File: src/rtl/slt_serial_if.sv
// Operand/result bundle for slt_serial; master drives start and operands, slave returns busy/done/r1/eq.
// The uns select exists only when SLT_SERIAL_UNSIGNED_EN is defined.
interface slt_serial_if #(parameter int n = 32);
  logic         start;
  logic [n-1:0] r2;
  logic [n-1:0] r3;
  logic         busy;
  logic         done;
  logic [n-1:0] r1;
  logic         eq;
`ifdef SLT_SERIAL_UNSIGNED_EN
  logic         uns;

  modport master (output start, r2, r3, uns, input busy, done, r1, eq);
  modport slave  (input start, r2, r3, uns, output busy, done, r1, eq);
`else
  modport master (output start, r2, r3, input busy, done, r1, eq);
  modport slave  (input start, r2, r3, output busy, done, r1, eq);
`endif
endinterface

File: src/rtl/slt_serial.sv
// Bit-serial set-less-than (r2 < r3), n+2 cycles start-to-done, start ignored while busy (no queuing).
// SLT_SERIAL_UNSIGNED_EN adds a per-operation uns select for unsigned compare.
module slt_serial #(
  parameter int n = 32
) (
  input  logic        clk,
  input  logic        rst,
  slt_serial_if.slave bus
);

  localparam int CW = (n > 1) ? $clog2(n) : 1;
  localparam logic [CW-1:0] LAST = CW'(n - 1);

  typedef enum logic [1:0] {IDLE, RUN, DONE} state_t;

  state_t        state;
  state_t        state_nxt;
  logic [n-1:0]  a;
  logic [n-1:0]  b;
  logic [CW-1:0] cnt;
  logic          carry;
  logic          zf;
  logic          s_msb;
  logic          ci_msb;
  logic          co_msb;
  logic          sum_bit;
  logic          carry_out;
  logic          lt;
  logic          done_q;
  logic [n-1:0]  r1_q;
  logic          eq_q;
`ifdef SLT_SERIAL_UNSIGNED_EN
  logic          uns_q;
`endif

  // One full-adder slice of a + ~b + 1, i.e. a - b.
  always_comb begin
    sum_bit   = a[0] ^ ~b[0] ^ carry;
    carry_out = (a[0] & ~b[0]) | (carry & (a[0] ^ ~b[0]));
  end

`ifdef SLT_SERIAL_UNSIGNED_EN
  always_comb lt = uns_q ? ~co_msb : (s_msb ^ (ci_msb ^ co_msb));
`else
  always_comb lt = s_msb ^ (ci_msb ^ co_msb);
`endif

  always_ff @(posedge clk) begin
    if (rst) state <= IDLE;
    else     state <= state_nxt;
  end

  always_comb begin
    state_nxt = state;
    case (state)
      IDLE:    if (bus.start) state_nxt = RUN;
      RUN:     if (cnt == LAST) state_nxt = DONE;
      DONE:    state_nxt = IDLE;
      default: state_nxt = IDLE;
    endcase
  end

  always_ff @(posedge clk) begin
    if (rst) begin
      a      <= '0;
      b      <= '0;
      cnt    <= '0;
      carry  <= 1'b0;
      zf     <= 1'b0;
      s_msb  <= 1'b0;
      ci_msb <= 1'b0;
      co_msb <= 1'b0;
      done_q <= 1'b0;
      r1_q   <= '0;
      eq_q   <= 1'b0;
`ifdef SLT_SERIAL_UNSIGNED_EN
      uns_q  <= 1'b0;
`endif
    end else begin
      done_q <= 1'b0;
      case (state)
        IDLE: begin
          if (bus.start) begin
            a     <= bus.r2;
            b     <= bus.r3;
            cnt   <= '0;
            carry <= 1'b1;
            zf    <= 1'b1;
`ifdef SLT_SERIAL_UNSIGNED_EN
            uns_q <= bus.uns;
`endif
          end
        end
        RUN: begin
          a     <= a >> 1;
          b     <= b >> 1;
          carry <= carry_out;
          cnt   <= cnt + 1'b1;
          if (sum_bit) zf <= 1'b0;
          // MSB slice: keep what is needed for overflow-corrected sign.
          if (cnt == LAST) begin
            s_msb  <= sum_bit;
            ci_msb <= carry;
            co_msb <= carry_out;
          end
        end
        DONE: begin
          r1_q   <= {{(n-1){1'b0}}, lt};
          eq_q   <= zf;
          done_q <= 1'b1;
        end
        default: ;
      endcase
    end
  end

  assign bus.busy = (state != IDLE);
  assign bus.done = done_q;
  assign bus.r1   = r1_q;
  assign bus.eq   = eq_q;

endmodule

File: src/flat_wrapper.sv
// flat-port wrapper written by rule: the top's interface ports become plain ports
module slt_serial_flat 
#(
  parameter int n = 32
)
  (clk, rst, bus_start, bus_r2, bus_r3, bus_busy, bus_done, bus_r1, bus_eq);
  slt_serial_if #(.n(n)) bus_i ();
  input  logic clk;
  input  logic rst;
  input wire logic [$bits(bus_i.start)-1:0] bus_start;
  input wire logic [$bits(bus_i.r2)-1:0] bus_r2;
  input wire logic [$bits(bus_i.r3)-1:0] bus_r3;
  output wire logic [$bits(bus_i.busy)-1:0] bus_busy;
  output wire logic [$bits(bus_i.done)-1:0] bus_done;
  output wire logic [$bits(bus_i.r1)-1:0] bus_r1;
  output wire logic [$bits(bus_i.eq)-1:0] bus_eq;
  assign bus_i.start = bus_start;
  assign bus_i.r2 = bus_r2;
  assign bus_i.r3 = bus_r3;
  assign bus_busy = bus_i.busy;
  assign bus_done = bus_i.done;
  assign bus_r1 = bus_i.r1;
  assign bus_eq = bus_i.eq;
  slt_serial #(.n(n)) u_core (.clk(clk), .rst(rst), .bus(bus_i));
endmodule
File: config.mk
export PLATFORM = ihp-sg13g2
export DESIGN_NAME = slt_serial_flat
export DESIGN_NICKNAME = d
export VERILOG_FILES = /design/src/rtl/slt_serial_if.sv /design/src/rtl/slt_serial.sv /design/src/flat_wrapper.sv
export SDC_FILE = /design/constraint.sdc
export NUM_CORES = 1
export LEC_CHECK = 0
export ABC_CLOCK_PERIOD_IN_PS = 1000
export BUFFER_PORTS_ARGS = -buffer_cell sg13g2_buf_2
export CAP_MARGIN = 10
export CORE_MARGIN = 20
export CORE_UTILIZATION = 40
export CTS_CLUSTER_DIAMETER = 100
export DETAILED_ROUTE_END_ITERATION = 8
export HOLD_SLACK_MARGIN = 0.05
export MAX_ROUTING_LAYER = Metal4
export SYNTH_ARGS = -nofsm -noshare
export SYNTH_HDL_FRONTEND = slang
export SYNTH_SLANG_ARGS = --single-unit
File: constraint.sdc
create_clock -name clk -period 1 [get_ports clk]
set_clock_uncertainty 0.15 [all_clocks]
set_input_delay 0.1 -clock clk [delete_from_list [all_inputs] [get_ports clk]]
set_output_delay 0.1 -clock clk [all_outputs]
set_load 0.05 [all_outputs]
File: ihp-sg13g2_excerpts/config.mk
# Some lines of ihp-sg13g2/config.mk
# The design's config.mk overrides what is set with ?=.
export DONT_USE_CELLS += \
sg13g2_lgcp_1 \
sg13g2_sighold \
sg13g2_slgcp_1 \
sg13g2_dfrbp_2
export IO_PLACER_V ?= Metal2
export IO_PLACER_H ?= Metal3
export MIN_ROUTING_LAYER    ?= Metal2
export MAX_ROUTING_LAYER    ?= Metal5
File: ihp-sg13g2_excerpts/tech.lef
# Some lines of ihp-sg13g2/lef/sg13g2_tech.lef
LAYER Metal1
  TYPE ROUTING ;
  DIRECTION HORIZONTAL ;
  PITCH 0.42 ;
  WIDTH 0.16 ;
END Metal1
LAYER Metal2
  TYPE ROUTING ;
  DIRECTION VERTICAL ;
  PITCH 0.48 ;
  WIDTH 0.20 ;
END Metal2
LAYER Metal3
  TYPE ROUTING ;
  DIRECTION HORIZONTAL ;
  PITCH 0.42 ;
  WIDTH 0.20 ;
END Metal3
LAYER Metal4
  TYPE ROUTING ;
  DIRECTION VERTICAL ;
  PITCH 0.48 ;
  WIDTH 0.20 ;
END Metal4
LAYER Metal5
  TYPE ROUTING ;
  DIRECTION HORIZONTAL ;
  PITCH 0.42 ;
  WIDTH 0.20 ;
END Metal5
# Some lines of ihp-sg13g2/lef/sg13g2_stdcell.lef
SITE CoreSite
  CLASS CORE ;
  SIZE 0.48 BY 3.78 ;
END CoreSite
File: ihp-sg13g2_excerpts/setRC.tcl
# Some lines of ihp-sg13g2/setRC.tcl
# Resistance in kohm and capacitance in pF, per um of wire. Final timing uses extracted values instead.
set_layer_rc -layer Metal2 -resistance 2.53519E-03 -capacitance 1.69121E-04
set_layer_rc -layer Metal3 -resistance 1.54329E-03 -capacitance 1.82832E-04
set_layer_rc -layer Metal4 -resistance 6.31424E-04 -capacitance 1.66454E-04
set_layer_rc -layer Metal5 -resistance 6.84051E-04 -capacitance 8.57431E-05
set_wire_rc -signal -resistance 2.07259E-03 -capacitance 1.73072E-04
set_wire_rc -clock -resistance 2.48603E-03 -capacitance 1.44812E-04
File: ihp-sg13g2_excerpts/cells.lib
/* An excerpt, not the whole library; the values are those that the flow read. It holds, for a
   selection of cell families, the type with the most instances after synthesis of run 1. Some cells
   of the worst setup path after layout of run 1 are included. Some of that path's arcs have their
   delay table, with only the index points near the path's slews and loads. Other cells, attributes
   and tables are omitted. */
/* ihp-sg13g2/lib/sg13g2_stdcell_typ_1p20V_25C.lib */
library (sg13g2_stdcell_typ_1p20V_25C) {
  delay_model : table_lookup;
  capacitive_load_unit (1,pf);
  leakage_power_unit : "1pW";
  time_unit : "1ns";
  voltage_unit : "1V";
  input_threshold_pct_fall : 50;
  input_threshold_pct_rise : 50;
  nom_temperature : 25;
  nom_voltage : 1.2;
  output_threshold_pct_fall : 50;
  output_threshold_pct_rise : 50;
  slew_lower_threshold_pct_fall : 20;
  slew_lower_threshold_pct_rise : 20;
  slew_upper_threshold_pct_fall : 80;
  slew_upper_threshold_pct_rise : 80;
  operating_conditions (sg13g2_stdcell_typ_1p20V_25C) {
    process : 1;
    temperature : 25;
    voltage : 1.2;
  }
  lu_table_template (TIMING_DELAY_7x7ds1) {
    variable_1 : input_net_transition;
    variable_2 : total_output_net_capacitance;
  }
  cell (sg13g2_buf_1) {
    area : 7.2576;
    cell_leakage_power : 110.317;
    pin (X) {
      direction : "output";
      function : "A";
      timing () {
        related_pin : "A";
        timing_sense : positive_unate;
        timing_type : combinational;
        cell_fall (TIMING_DELAY_7x7ds1) {
          index_1 ("0.0186, 0.0966, 0.174");
          index_2 ("0.001, 0.0234, 0.039");
          values ( \
            "0.0526983, 0.107891, 0.142774", \
            "0.0854813, 0.142136, 0.177085", \
            "0.105421, 0.163464, 0.198522" \
          );
        }
      }
    }
    pin (A) {
      direction : "input";
      capacitance : 0.00226339;
    }
  }
  cell (sg13g2_buf_2) {
    area : 9.072;
    pin (X) {
      direction : "output";
      function : "A";
      timing () {
        related_pin : "A";
        timing_sense : positive_unate;
        timing_type : combinational;
        cell_fall (TIMING_DELAY_7x7ds1) {
          index_1 ("0.0186, 0.0966");
          index_2 ("0.001, 0.0468, 0.078");
          values ( \
            "0.0610477, 0.122568, 0.157706", \
            "0.0973287, 0.160149, 0.195372" \
          );
        }
      }
    }
    pin (A) {
      direction : "input";
      capacitance : 0.00261926;
    }
  }
  cell (sg13g2_buf_8) {
    area : 23.5872;
    pin (X) {
      direction : "output";
      function : "A";
      timing () {
        related_pin : "A";
        timing_sense : positive_unate;
        timing_type : combinational;
        cell_fall (TIMING_DELAY_7x7ds1) {
          index_1 ("0.0186, 0.0966");
          index_2 ("0.001, 0.1872, 0.312");
          values ( \
            "0.0630408, 0.128584, 0.164302", \
            "0.100198, 0.166951, 0.202729" \
          );
        }
      }
    }
    pin (A) {
      direction : "input";
      capacitance : 0.00856578;
    }
  }
  cell (sg13g2_dfrbpq_1) {
    area : 48.9888;
    cell_leakage_power : 510.516;
    pin (Q) {
      direction : "output";
      function : "IQ";
    }
    pin (CLK) {
      direction : "input";
      capacitance : 0.00276968;
    }
    pin (D) {
      direction : "input";
      capacitance : 0.00141962;
    }
    pin (RESET_B) {
      direction : "input";
      capacitance : 0.00508666;
    }
    ff (IQ,IQN) {
      clear : "RESET_B'";
      clocked_on : "CLK";
      next_state : "D";
    }
  }
  cell (sg13g2_dfrbpq_2) {
    area : 50.8032;
    pin (Q) {
      direction : "output";
      function : "IQ";
      timing () {
        related_pin : "CLK";
        timing_sense : non_unate;
        timing_type : rising_edge;
        cell_fall (TIMING_DELAY_7x7ds1) {
          index_1 ("0.0186, 0.0966");
          index_2 ("0.001, 0.0468");
          values ( \
            "0.166796, 0.229169", \
            "0.204373, 0.266674" \
          );
        }
      }
    }
    pin (CLK) {
      direction : "input";
      capacitance : 0.00277906;
    }
    pin (D) {
      direction : "input";
      capacitance : 0.00142328;
    }
    pin (RESET_B) {
      direction : "input";
      capacitance : 0.00513072;
    }
    ff (IQ,IQN) {
      clear : "RESET_B'";
      clocked_on : "CLK";
      next_state : "D";
    }
  }
  cell (sg13g2_mux2_1) {
    area : 18.144;
    cell_leakage_power : 246.339;
    pin (X) {
      direction : "output";
      function : "(!S*A0)+(S*A1)";
    }
    pin (A0) {
      direction : "input";
      capacitance : 0.00278055;
    }
    pin (A1) {
      direction : "input";
      capacitance : 0.00288461;
    }
    pin (S) {
      direction : "input";
      capacitance : 0.00505031;
    }
  }
  cell (sg13g2_nor2_1) {
    area : 7.2576;
    cell_leakage_power : 82.9235;
    pin (Y) {
      direction : "output";
      function : "!(A+B)";
    }
    pin (A) {
      direction : "input";
      capacitance : 0.00304068;
    }
    pin (B) {
      direction : "input";
      capacitance : 0.00291906;
    }
  }
  cell (sg13g2_or2_2) {
    area : 10.8864;
    pin (X) {
      direction : "output";
      function : "(A+B)";
      timing () {
        related_pin : "B";
        timing_sense : positive_unate;
        timing_type : combinational;
        cell_fall (TIMING_DELAY_7x7ds1) {
          index_1 ("0.0186, 0.0966, 0.174");
          index_2 ("0.001, 0.0468");
          values ( \
            "0.114227, 0.192783", \
            "0.148559, 0.22736", \
            "0.176515, 0.256731" \
          );
        }
      }
    }
    pin (A) {
      direction : "input";
      capacitance : 0.00245609;
    }
    pin (B) {
      direction : "input";
      capacitance : 0.00228363;
    }
  }
}
The excerpt's cells in the synthesized netlist of run 1
- cells by type (cell type ; number ; total area (µm²)):
    dfrbpq_1 ; 79 ; 3870.1
    nor2_1 ; 75 ; 544.3
    mux2_1 ; 63 ; 1143.1
    buf_1 ; 38 ; 275.8
    buf_8 ; 5 ; 117.9
    buf_2 ; 5 ; 45.4
    types not in the excerpt (23) ; 194 ; 2785.0
    total ; 459 ; 8781.6

Cell delays on the worst setup path of the routed design of run 1
Loads are pin plus wire capacitance. Wire resistance can move a delay away from a plain table lookup.
- path kind: reg-to-output
- launch clock arrival: 0.2977 ns
- arcs (cell type ; arc ; edges ; input wire delay (ns) ; input transition (ns) ; fanout ; load (pF) ; cell delay (ns) ; output arrival (ns)):
    dfrbpq_2 ; CLK -> Q ; rise -> fall ; 0.0000 ; 0.0274 ; 5 ; 0.0230 ; 0.2008 ; 0.4985
    buf_1 ; A -> X ; fall -> fall ; 0.0002 ; 0.0477 ; 1 ; 0.0042 ; 0.0728 ; 0.5715
    or2_2 ; B -> X ; fall -> fall ; 0.0000 ; 0.0238 ; 2 ; 0.0167 ; 0.1434 ; 0.7149
    buf_2 ; A -> X ; fall -> fall ; 0.0004 ; 0.0517 ; 1 ; 0.0102 ; 0.0889 ; 0.8042
    buf_8 ; A -> X ; fall -> fall ; 0.0001 ; 0.0291 ; 1 ; 0.0527 ; 0.0860 ; 0.8903
- arrival: 0.8910 ns
- data required time: 0.7500 ns
- setup slack: -0.1410 ns

==> flow_summary.json, run 1 <==
{
  "run_status": "finished, violations left",
  "violations": "fanout limit, setup timing",
  "coreArea_mm2": 0.02124,
  "start_kind": "register",
  "path_max_fanout": 5,
  "placed_area_mm2": 0.01006,
  "grt_max_degree": 17,
  "rr_startpoint": "u_core.state[0]$_SDFFE_PP0P_",
  "grt_use_total": 0.08845,
  "drc": 0,
  "ir_drop_mv": 10.03,
  "ys_warn_count": 1,
  "multi_input_area_mm2": 0.003879,
  "top_layer_used": "Metal4",
  "final_cell_area_mm2": 0.01240,
  "hpwl_um": 12080,
  "diodes": 0,
  "critical_path.endpoint": "bus_busy",
  "crit_arrival_ps": 890,
  "fill_cells": 1101,
  "whs_ps": 156.7,
  "drt_pass1_iterations": 4,
  "place_inst": 642,
  "final_core_util": 0.5838,
  "clkTransAtPathRegs_ps": 30,
  "cts_tree": "built",
  "syn_to_final_growth_pct": 41.18,
  "drtAntennaViolNets": 0,
  "crit_type": "reg -> out",
  "clk_path_buf_depth": 2,
  "min_path_type": "reg -> reg",
  "dr_wl_metal3_um": 6842,
  "crit_path_start": "u_core.state[0]$_SDFFE_PP0P_",
  "vias": 3562,
  "fmax_mhz": 876.5,
  "power_density_mw_per_mm2": 778.3,
  "post-route-min-period_ps": 1141,
  "drv_fanout": 1,
  "via_per_inst": 4.762,
  "drtIter0Drc": 130,
  "dp_slack_ps": -153.4,
  "grt_pass1_vias": 4084,
  "tap-cell-count": 0,
  "synth_commonest_cells": "dfrbpq_1 (79), nor2_1 (75), mux2_1 (63), nor2_2 (61), nor3_2 (60)",
  "gp_congestion": 0.6433,
  "route.metal4.wl_um": 53,
  "fin_nets": 802,
  "worst_slack_ps": -141.0,
  "reg2reg_depth": 6,
  "ys_ff_latch": 79,
  "routedWlPerCell_um": 21.67,
  "crit_chain": "buf_1 > or2_2 > buf_2 > buf_8",
  "syn-cell-area_mm2": 0.008782,
  "drt-metal2-wl_um": 9312,
  "cp_slowest_cell": "dfrbpq_2",
  "synth_top_area_frac": 0.4407,
  "required_ps": 750,
  "synthTopCellsByArea": "dfrbpq_1 (44%), mux2_1 (13%), nor3_2 (11%), nor2_2 (7.6%), nor2_1 (6.2%)",
  "ys.flop_type": "dfrbpq_1",
  "die_width_um": 188.2,
  "regArea_mm2": 0.003876,
  "antenna_found_initial": 0,
  "drt-total-wl_um": 16210,
  "cap_violations": 0,
  "finalSetupViolCount": 72,
  "io_buffers": 70,
  "ys_seq_area_frac": 0.4407,
  "cp.depth": 4,
  "grt_pass1_wl_um": 26060,
  "clock_sinks": 79,
  "tightest_slew_ps": 273.8,
  "grt_setup_unrepaired": "true",
  "hold_viol": 0,
  "start_util": 0.4135,
  "crit_family": "buffers and inverters",
  "yosysMostFrequentCell": "dfrbpq_1",
  "hold_depth": 2,
  "synth_cell_types": 29,
  "drive_gt1_frac": 0.3636,
  "dieArea_mm2": 0.03541,
  "syn_inst": 459,
  "final_cells": 748,
  "die_h_um": 188.2,
  "crit_buf_inv": 3,
  "cts_buffers": 17,
  "io_pins": 102,
  "overflow": 0,
  "root_buffer": "buf_8",
  "syn_avg_cell_area_um2": 19.13,
  "cp-end-kind": "output port",
  "netlist.top_cell.by_area": "dfrbpq_1",
  "period_share": 1.141,
  "p_leak_nw": 662.2,
  "h-tree-depth": 4,
  "r2r_slack_ps": -110,
  "slew_headroom": 0.8908,
  "max_stage_delay_ps": 200,
  "insertion_delay_ps": 300,
  "timing.rr.end": "u_core.b[24]$_SDFFE_PP0P_",
  "rows": 38,
  "final_max_slew_viol_count": 0
}
-- timing repair --
action                                  4_1_cts  5_1_grt
pin swaps                                     7        6
endpoints found under the hold margin        76        0
endpoints found under the setup margin       71       77
hold buffers                                 66        0
setup buffers                                 8        4
gates resized for setup                      24       15
-- cell usage in the layout, fill, tap and decap left out --
cell           synthesis  final
inv_1                  6      7
tiehi                  1     79
nor2b_1                2      2
nor2_2                61     65
nor3_1                 7      4
xor2_1                 1      1
nor2b_2                1      1
nand2b_1               4      4
a21oi_1                7      6
a22oi_1                2      2
nor3_2                60     63
mux2_1                63     63
nand3_1                1      1
buf_8                  5     18
buf_2                  5     83
and2_1                 2      2
o21ai_1                5      5
and4_1                 1      1
dfrbpq_1              79     76
tielo                  1     31
buf_1                 38     42
a21oi_2                0      1
and3_1                 1      1
nor4_2                 0      1
dlygate4sd3_1          0     65
or2_1                  3      1
dfrbpq_2               0      3
nand2_1                5      5
xnor2_1                6      6
buf_4                  4     11
buf_16                12     24
dlygate4sd2_1          0      1
or2_2                  0      2
nor2_1                75     71
-- flip-flops by register name, indices dropped and copies added, names as in the netlist --
signal and flops:
u_core.bus.r1 1, u_core.b 32, u_core.carry 1, u_core.ci_msb 1, u_core.a 32, u_core.zf 1
u_core.bus.eq 1, u_core.cnt 5, u_core.bus.done 1, u_core.state 2, u_core.co_msb 1, u_core.s_msb 1
-- how the worst min path moves through the flow --
| stage | startpoint | to | slack [ps] |
|---|---|---|---|
| after floorplan | bus_r2[31] | u_core.a[31]$_SDFFE_PP0P_ | 60 |
| after global placement | u_core.cnt[4]$_SDFFE_PP0P_ | u_core.cnt[4]$_SDFFE_PP0P_ | 140 |
| after detailed placement | bus_r2[31] | u_core.a[31]$_SDFFE_PP0P_ | 150 |
| after CTS | u_core.bus.r1[0]$_SDFFE_PP0P_ | u_core.bus.r1[0]$_SDFFE_PP0P_ | 160 |
| after global routing | u_core.bus.r1[0]$_SDFFE_PP0P_ | u_core.bus.r1[0]$_SDFFE_PP0P_ | 180 |
| final | u_core.bus.r1[0]$_SDFFE_PP0P_ | u_core.bus.r1[0]$_SDFFE_PP0P_ | 160 |
-- metal layers --
| metal | track usage | up-vias |
|---|---|---|
| Metal2 | 0.1629 | 1534 |
| Metal1 | - | 2010 |
| Metal4 | 0 | 0 |
| Metal3 | 0.09918 | 18 |
| Metal5 | - | - |
-- cell families after synthesis --
family	after synthesis	share of synthesized area
muxes	63	0.1302
DFF	79	0.4407
AOI/OAI and AO/OA	14	0.01487
buffers and inverters	70	0.1223
and+or+nand+nor	224	0.2787
other	2	0.001653
xor gates and xnor gates	7	0.01157
-- area by class of cell --
class	count	area share
timing repair buffer	213	0.2384
clock inverter	1	0.0004390
sequential	79	0.3126
inverter	6	0.002634
tie	110	0.06439
clock buffer	31	0.06864
multi-input combinational	308	0.3129
-- worst register-to-register path: stages, from the launching register on --
cell      delay [ps]
dfrbpq_2         210
nand2b_1         130
buf_8            140
buf_16            90
mux2_1           140
nor2_2            40
nor3_2            70
-- report_power, final --
part,switching (W),internal (W),total (W)
Sequential,0.0000788,0.00455,0.00463
Clock,0.00109,0.00255,0.00364
Combinational,0.000642,0.000739,0.00138
-- through the flow --
step | TNS (ps) | total power [W]
finish | -5298 | 0.009650
global route | -10310 | 0.009985
CTS | -7474 | 0.009722
detailed placement | -7265 | 0.005788
global placement | -4934 | 0.005759
floorplan | -3395 | 0.005599
Note: power is estimated with default switching activity, not from simulation.
==> run 2: changes to the inputs <==
Settings changed: ABC_AREA from default to 1, CAP_MARGIN 10 to default, PLACE_DENSITY from default to 0.65.
==> run 2 against run 1 <==
Effect of this change:
- the run ends with hold timing, fanout limit, setup timing unresolved
- total power down 12%
- register-to-register slack worse by 40 ps
- critical endpoint is now u_core.a[4]$_SDFFE_PP0P_
- critical path type is now reg -> reg
- die area down 13%
- sequential share of layout area down 0.73 points
- largest power group unchanged
- wire length up 16%
- clock-buffer cell count down 14
- via count up 12%
==> flow_summary.json, run 2 <==
{
  "hpwl_um": 11400,
  "clkTransAtPathRegs_ps": 30,
  "syn_avg_cell_area_um2": 15.60,
  "synth_top_area_frac": 0.5258,
  "seqPwrFrac": 0.552,
  "ys_ff_latch": 79,
  "cts_hold_buf": 66,
  "placed_area_mm2": 0.009288,
  "start_kind": "register",
  "final_cell_mix": "a21oi_2 (88), tiehi (79), buf_2 (78)",
  "io_buffers": 70,
  "grt_use_total": 0.1015,
  "syn-cell-area_mm2": 0.007361,
  "synth_cell_types": 25,
  "cp_slowest_cell": "dfrbpq_2",
  "hold_viol": 13,
  "post-route-min-period_ps": 1146,
  "ys_warn_count": 1,
  "final_cell_area_mm2": 0.01269,
  "p_int_w": 0.006739,
  "reg2reg_depth": 8,
  "ys_seq_area_frac": 0.5258,
  "coreArea_mm2": 0.01791,
  "synthTopCellsByArea": "dfrbpq_1 (53%), a21oi_1 (16%), o21ai_1 (8.5%), nor2b_1 (7.8%), buf_1 (4.3%)",
  "hold_depth": 2,
  "yosysMostFrequentCell": "a21oi_1",
  "sw_frac_of_total": 0.2044,
  "dieArea_mm2": 0.03085,
  "slew_headroom": 0.9135,
  "drt-metal2-wl_um": 11540,
  "power.switching_w": 0.001731,
  "setup_tns_ps": -4182,
  "final_max_slew_viol_count": 0,
  "cap_violations": 0,
  "final_cells": 767,
  "via_per_inst": 5.201,
  "gp_congestion": 0.6599,
  "drt_pass1_iterations": 4,
  "path_max_fanout": 7,
  "routedWlPerCell_um": 24.51,
  "run_status": "finished, violations left",
  "power_density_mw_per_mm2": 667.7,
  "cts_buffers": 17,
  "reg.largest.list": "u_core.a (32), u_core.b (32), u_core.cnt (5)",
  "drive_gt1_frac": 0.4029,
  "die_h_um": 175.7,
  "r2r_slack_ps": -150,
  "tightest_slew_ps": 216.8,
  "synth_xor_area_frac": 0.003944,
  "finalSetupViolCount": 71,
  "grt_pass1_vias": 4142,
  "combPwrFrac": 0.205,
  "max_stage_delay_ps": 200,
  "p_leak_nw": 468.8,
  "overflow": 0,
  "die_width_um": 175.7,
  "drtIter0Drc": 229,
  "grt_max_degree": 17,
  "ir_drop_mv": 9.867,
  "layout_commonest_cell": "a21oi_2",
  "synth.mux.area_fraction": 0,
  "drt-total-wl_um": 18800,
  "route.metal4.wl_um": 502,
  "crit_type": "reg -> reg",
  "synth_comb_area_leader": "compound AO/OA/AOI/OAI gates",
  "antenna_found_initial": 0,
  "fmax_mhz": 872.8,
  "violations": "hold timing, fanout limit, setup timing",
  "ys.flop_type": "dfrbpq_1",
  "root_buffer": "buf_4",
  "drv_fanout": 1,
  "tap-cell-count": 0,
  "clkPwrFrac": 0.243,
  "period_share": 1.146,
  "h-tree-depth": 4,
  "fin_nets": 835,
  "grt_setup_unrepaired": "true",
  "whs_ps": -230.9,
  "cts_tree": "built",
  "synth_commonest_cells": "a21oi_1 (131), dfrbpq_1 (79), o21ai_1 (69), nor2b_1 (63), buf_1 (44)",
  "crit_arrival_ps": 1210,
  "io_pins": 102,
  "grt_pass1_wl_um": 26060,
  "rows": 35,
  "crit_chain": "inv_4 > nor2_2 > buf_8 > buf_16 > buf_16 > buf_1 > a21oi_2 > a21oi_2",
  "syn_inst": 472,
  "diodes": 0,
  "netlist.top_cell.by_area": "dfrbpq_1",
  "insertion_delay_ps": 340,
  "place_inst": 668,
  "synth_compound_area_frac": 0.2534,
  "cp-end-kind": "register",
  "syn_to_final_growth_pct": 72.34,
  "drtAntennaViolNets": 0,
  "required_ps": 1070,
  "fill_cells": 775,
  "vias": 3989,
  "synth-simple-area-share": 0.1237,
  "min_path_type": "in -> reg",
  "clock_sinks": 79,
  "start_util": 0.4110,
  "clk_path_buf_depth": 2,
  "drc": 0,
  "dr_wl_metal3_um": 6759,
  "worst_slack_ps": -145.8
}
## run 2: repair_timing
item | in CTS | in global routing
hold endpoints to repair | 75 | 13
resized for setup | 103 | 132
pin swaps | 62 | 48
endpoints found under the setup margin | 69 | 77
setup buffers | 7 | 11
cloned | 0 | 0
## run 2: cell type report
class | count | area, um^2 | share of cell area
Clock inverter | 1 | 5.443 | 0.0004291
Multi-Input combinational cell | 309 | 3458 | 0.2726
Timing Repair Buffer | 236 | 4057 | 0.3198
Tie cell | 110 | 798.3 | 0.06293
Clock buffer | 17 | 391.9 | 0.03089
Sequential cell | 79 | 3874 | 0.3053
Inverter | 15 | 101.6 | 0.008009
## run 2: cell families after synthesis
logic type	after synthesis
buffers and inverters	82
flip-flops	79
other	2
XOR/XNOR	2
AO/OA/AOI/OAI	204
AND/OR/NAND/NOR	103
## run 2: power by group through the flow
| stage | Combinational, W | Sequential (W) | Clock [W] |
|---|---|---|---|
| after floorplan | 0.000621 | 0.00466 | 0 |
| after global placement | 0.000940 | 0.00469 | 0 |
| after detailed placement | 0.000958 | 0.00469 | 0 |
| after CTS | 0.00142 | 0.00466 | 0.00208 |
| after global routing | 0.00184 | 0.00469 | 0.00220 |
| final | 0.00174 | 0.00468 | 0.00205 |
## run 2: worst paths after layout
check,endpoint,start
max reg2reg,u_core.a[4]$_SDFFE_PP0P_,u_core.state[0]$_SDFFE_PP0P_
min,u_core.b[31]$_SDFFE_PP0P_,rst
min reg2reg,u_core.bus.eq$_SDFFE_PP0P_,u_core.zf$_SDFFE_PP0P_
max,u_core.a[4]$_SDFFE_PP0P_,u_core.state[0]$_SDFFE_PP0P_
## run 2: worst max-delay path, delay by kind of cell, from the launching register on
family | cells | cell delay, ps
buf+inv | 5 | 380
flops | 1 | 200
simple gates | 1 | 100
compound gates | 2 | 160
## run 2: per-stage QoR
stage	utilization	worst slack (ps)	hold slack (ps)	total power (W)
after global placement	0.5182	-61.89	105.6	0.005626
after detailed placement	0.5186	-190.9	110.6	0.005651
after global routing	0.7084	-194.3	-252.8	0.008733
after floorplan	-	6.425	86.67	0.005284
after CTS	0.6560	-90.69	-243.6	0.008148
final	0.7084	-145.8	-230.9	0.008471
## run 2: per-layer routing
metal / global-route usage / part of all wire / up-vias
Metal5: - / 0 / -
Metal1: - / - / 2128
Metal2: 0.2000 / 0.61 / 1785
Metal4: 0.0007359 / 0.027 / 0
Metal3: 0.1031 / 0.36 / 76
==> run 3: changes to the inputs <==
Settings changed: CAP_MARGIN from default to 40, CORE_ASPECT_RATIO from default to 0.5, HOLD_SLACK_MARGIN 0.05 to default.
==> run 3 against run 2 <==
Effect of this change:
- the flow finishes with violations (fanout limit, setup timing)
- die area is 2.1% higher
- register-to-register slack gained 60 ps
- clock-buffer cell count is the same
- sequential power about the same
- global-route usage down 0.43 points
- sequential share of layout area is 1.3 points higher
- first-iteration DRC count fell by 37%
- non-clock buffer count shrank 6
- largest power group unchanged
==> flow_summary.json, run 3 (synthesized netlist as in run 2, its figures left out) <==
{
  "grt_pass1_wl_um": 25360,
  "drt-total-wl_um": 16050,
  "drt-metal2-wl_um": 9448,
  "power_w": 0.009535,
  "fmax_mhz": 919.6,
  "cts_tree": "built",
  "p_leak_nw": 456.1,
  "routedWlPerCell_um": 21.09,
  "ir_drop_mv": 10.71,
  "setup_tns_ps": -2513,
  "tap-cell-count": 0,
  "grt_pass1_vias": 4044,
  "fill_cells": 774,
  "vias": 3812,
  "h-tree-depth": 4,
  "clock_sinks": 79,
  "diodes": 0,
  "crit_type": "reg -> reg",
  "io_buffers": 70,
  "top_layer_used": "Metal4",
  "io_pins": 102,
  "hold_viol": 0,
  "drt_pass1_iterations": 4,
  "cap_violations": 0,
  "final_cell_mix": "a21oi_1 (116), buf_2 (79), tiehi (79)",
  "final_max_slew_viol_count": 0,
  "slew_headroom": 0.9225,
  "final_core_util": 0.6995,
  "clk_path_buf_depth": 2,
  "start_kind": "register",
  "whs_ps": 42.20,
  "grt_use_total": 0.09714,
  "grt_max_degree": 17,
  "drc": 0,
  "clkTransAtPathRegs_ps": 30,
  "route.metal4.wl_um": 242,
  "overflow": 0,
  "antenna_found_initial": 0,
  "fin_nets": 829,
  "grt_setup_unrepaired": "true",
  "cp-end-kind": "register",
  "insertion_delay_ps": 300,
  "power_density_mw_per_mm2": 784.6,
  "worst_slack_ps": -87.42,
  "die_h_um": 135.9,
  "gp_congestion": 0.6443,
  "cts_buffers": 17,
  "crit_arrival_ps": 1110,
  "run_status": "finished, violations left",
  "path_max_fanout": 4,
  "drtIter0Drc": 145,
  "drtAntennaViolNets": 0,
  "drive_gt1_frac": 0.2510,
  "required_ps": 1020,
  "via_per_inst": 5.009,
  "post-route-min-period_ps": 1087,
  "rows": 24,
  "layout_commonest_cell": "a21oi_1",
  "period_share": 1.087,
  "reg.largest.list": "u_core.a (32), u_core.b (32), u_core.cnt (5)",
  "root_buffer": "buf_8",
  "tightest_slew_ps": 194.4,
  "dieArea_mm2": 0.03151,
  "start_util": 0.4237,
  "final_cell_area_mm2": 0.01215,
  "coreArea_mm2": 0.01737,
  "hpwl_um": 11010,
  "min_path_type": "in -> reg",
  "die_width_um": 231.8,
  "dr_wl_metal3_um": 6359,
  "drv_fanout": 1,
  "finalSetupViolCount": 69,
  "placed_area_mm2": 0.009050,
  "syn_to_final_growth_pct": 65.10,
  "violations": "fanout limit, setup timing"
}
## run 3: through the flow
step                cells  setup slack, ps
detailed placement    663           -210.1
floorplan             580            6.425
finish                761           -87.42
global placement      661           -137.0
CTS                   752           -86.23
global route          761           -167.6
## run 3: what timing repair did
| action | CTS | global route |
|---|---|---|
| cloned | 0 | 0 |
| endpoints found under the setup margin | 71 | 77 |
| setup buffers | 7 | 9 |
| pin swaps | 13 | 18 |
| gates resized for setup | 86 | 38 |
| hold endpoints to repair | 66 | 0 |
| hold buffers | 65 | 0 |
## run 3: path summary, 6_finish.rpt
kind,start,endpoint,slack [ps],cells after the start
max,u_core.cnt[1]$_SDFFE_PP0P_,u_core.ci_msb$_SDFFE_PP0P_,-90,7
min,rst,u_core.a[9]$_SDFFE_PP0P_,40,5
max reg2reg,u_core.cnt[1]$_SDFFE_PP0P_,u_core.ci_msb$_SDFFE_PP0P_,-90,7
min reg2reg,u_core.zf$_SDFFE_PP0P_,u_core.bus.eq$_SDFFE_PP0P_,140,2
## run 3: layer usage
layer | global-route usage | up-vias
Metal5 | - | -
Metal4 | 0.0004365 | 0
Metal3 | 0.1005 | 51
Metal2 | 0.1893 | 1645
Metal1 | - | 2116
## run 3: where the power goes
group          internal [W]  total [W]  switching [W]
registers           0.00457    0.00466      0.0000920
clock network       0.00239    0.00343        0.00104
logic              0.000804    0.00144       0.000638
## run 3: cell type report
type / instances / area (um^2) / share of cell area
clock buffers: 17 / 749.3 / 0.06166
clock inverters: 1 / 5.443 / 0.0004479
multi-input cells: 309 / 2927 / 0.2408
inverters: 15 / 108.9 / 0.008958
repair buffers: 230 / 3692 / 0.3038
tie cells: 110 / 798.3 / 0.06569
flip-flops and latches: 79 / 3872 / 0.3186
## run 3: critical path, stage by stage (launching register included)
cell	delay, ps
dfrbpq_1	200
nand2_2	80
nor2b_2	90
nand4_1	130
buf_2	110
buf_8	90
nor2_1	70
nor3_2	50
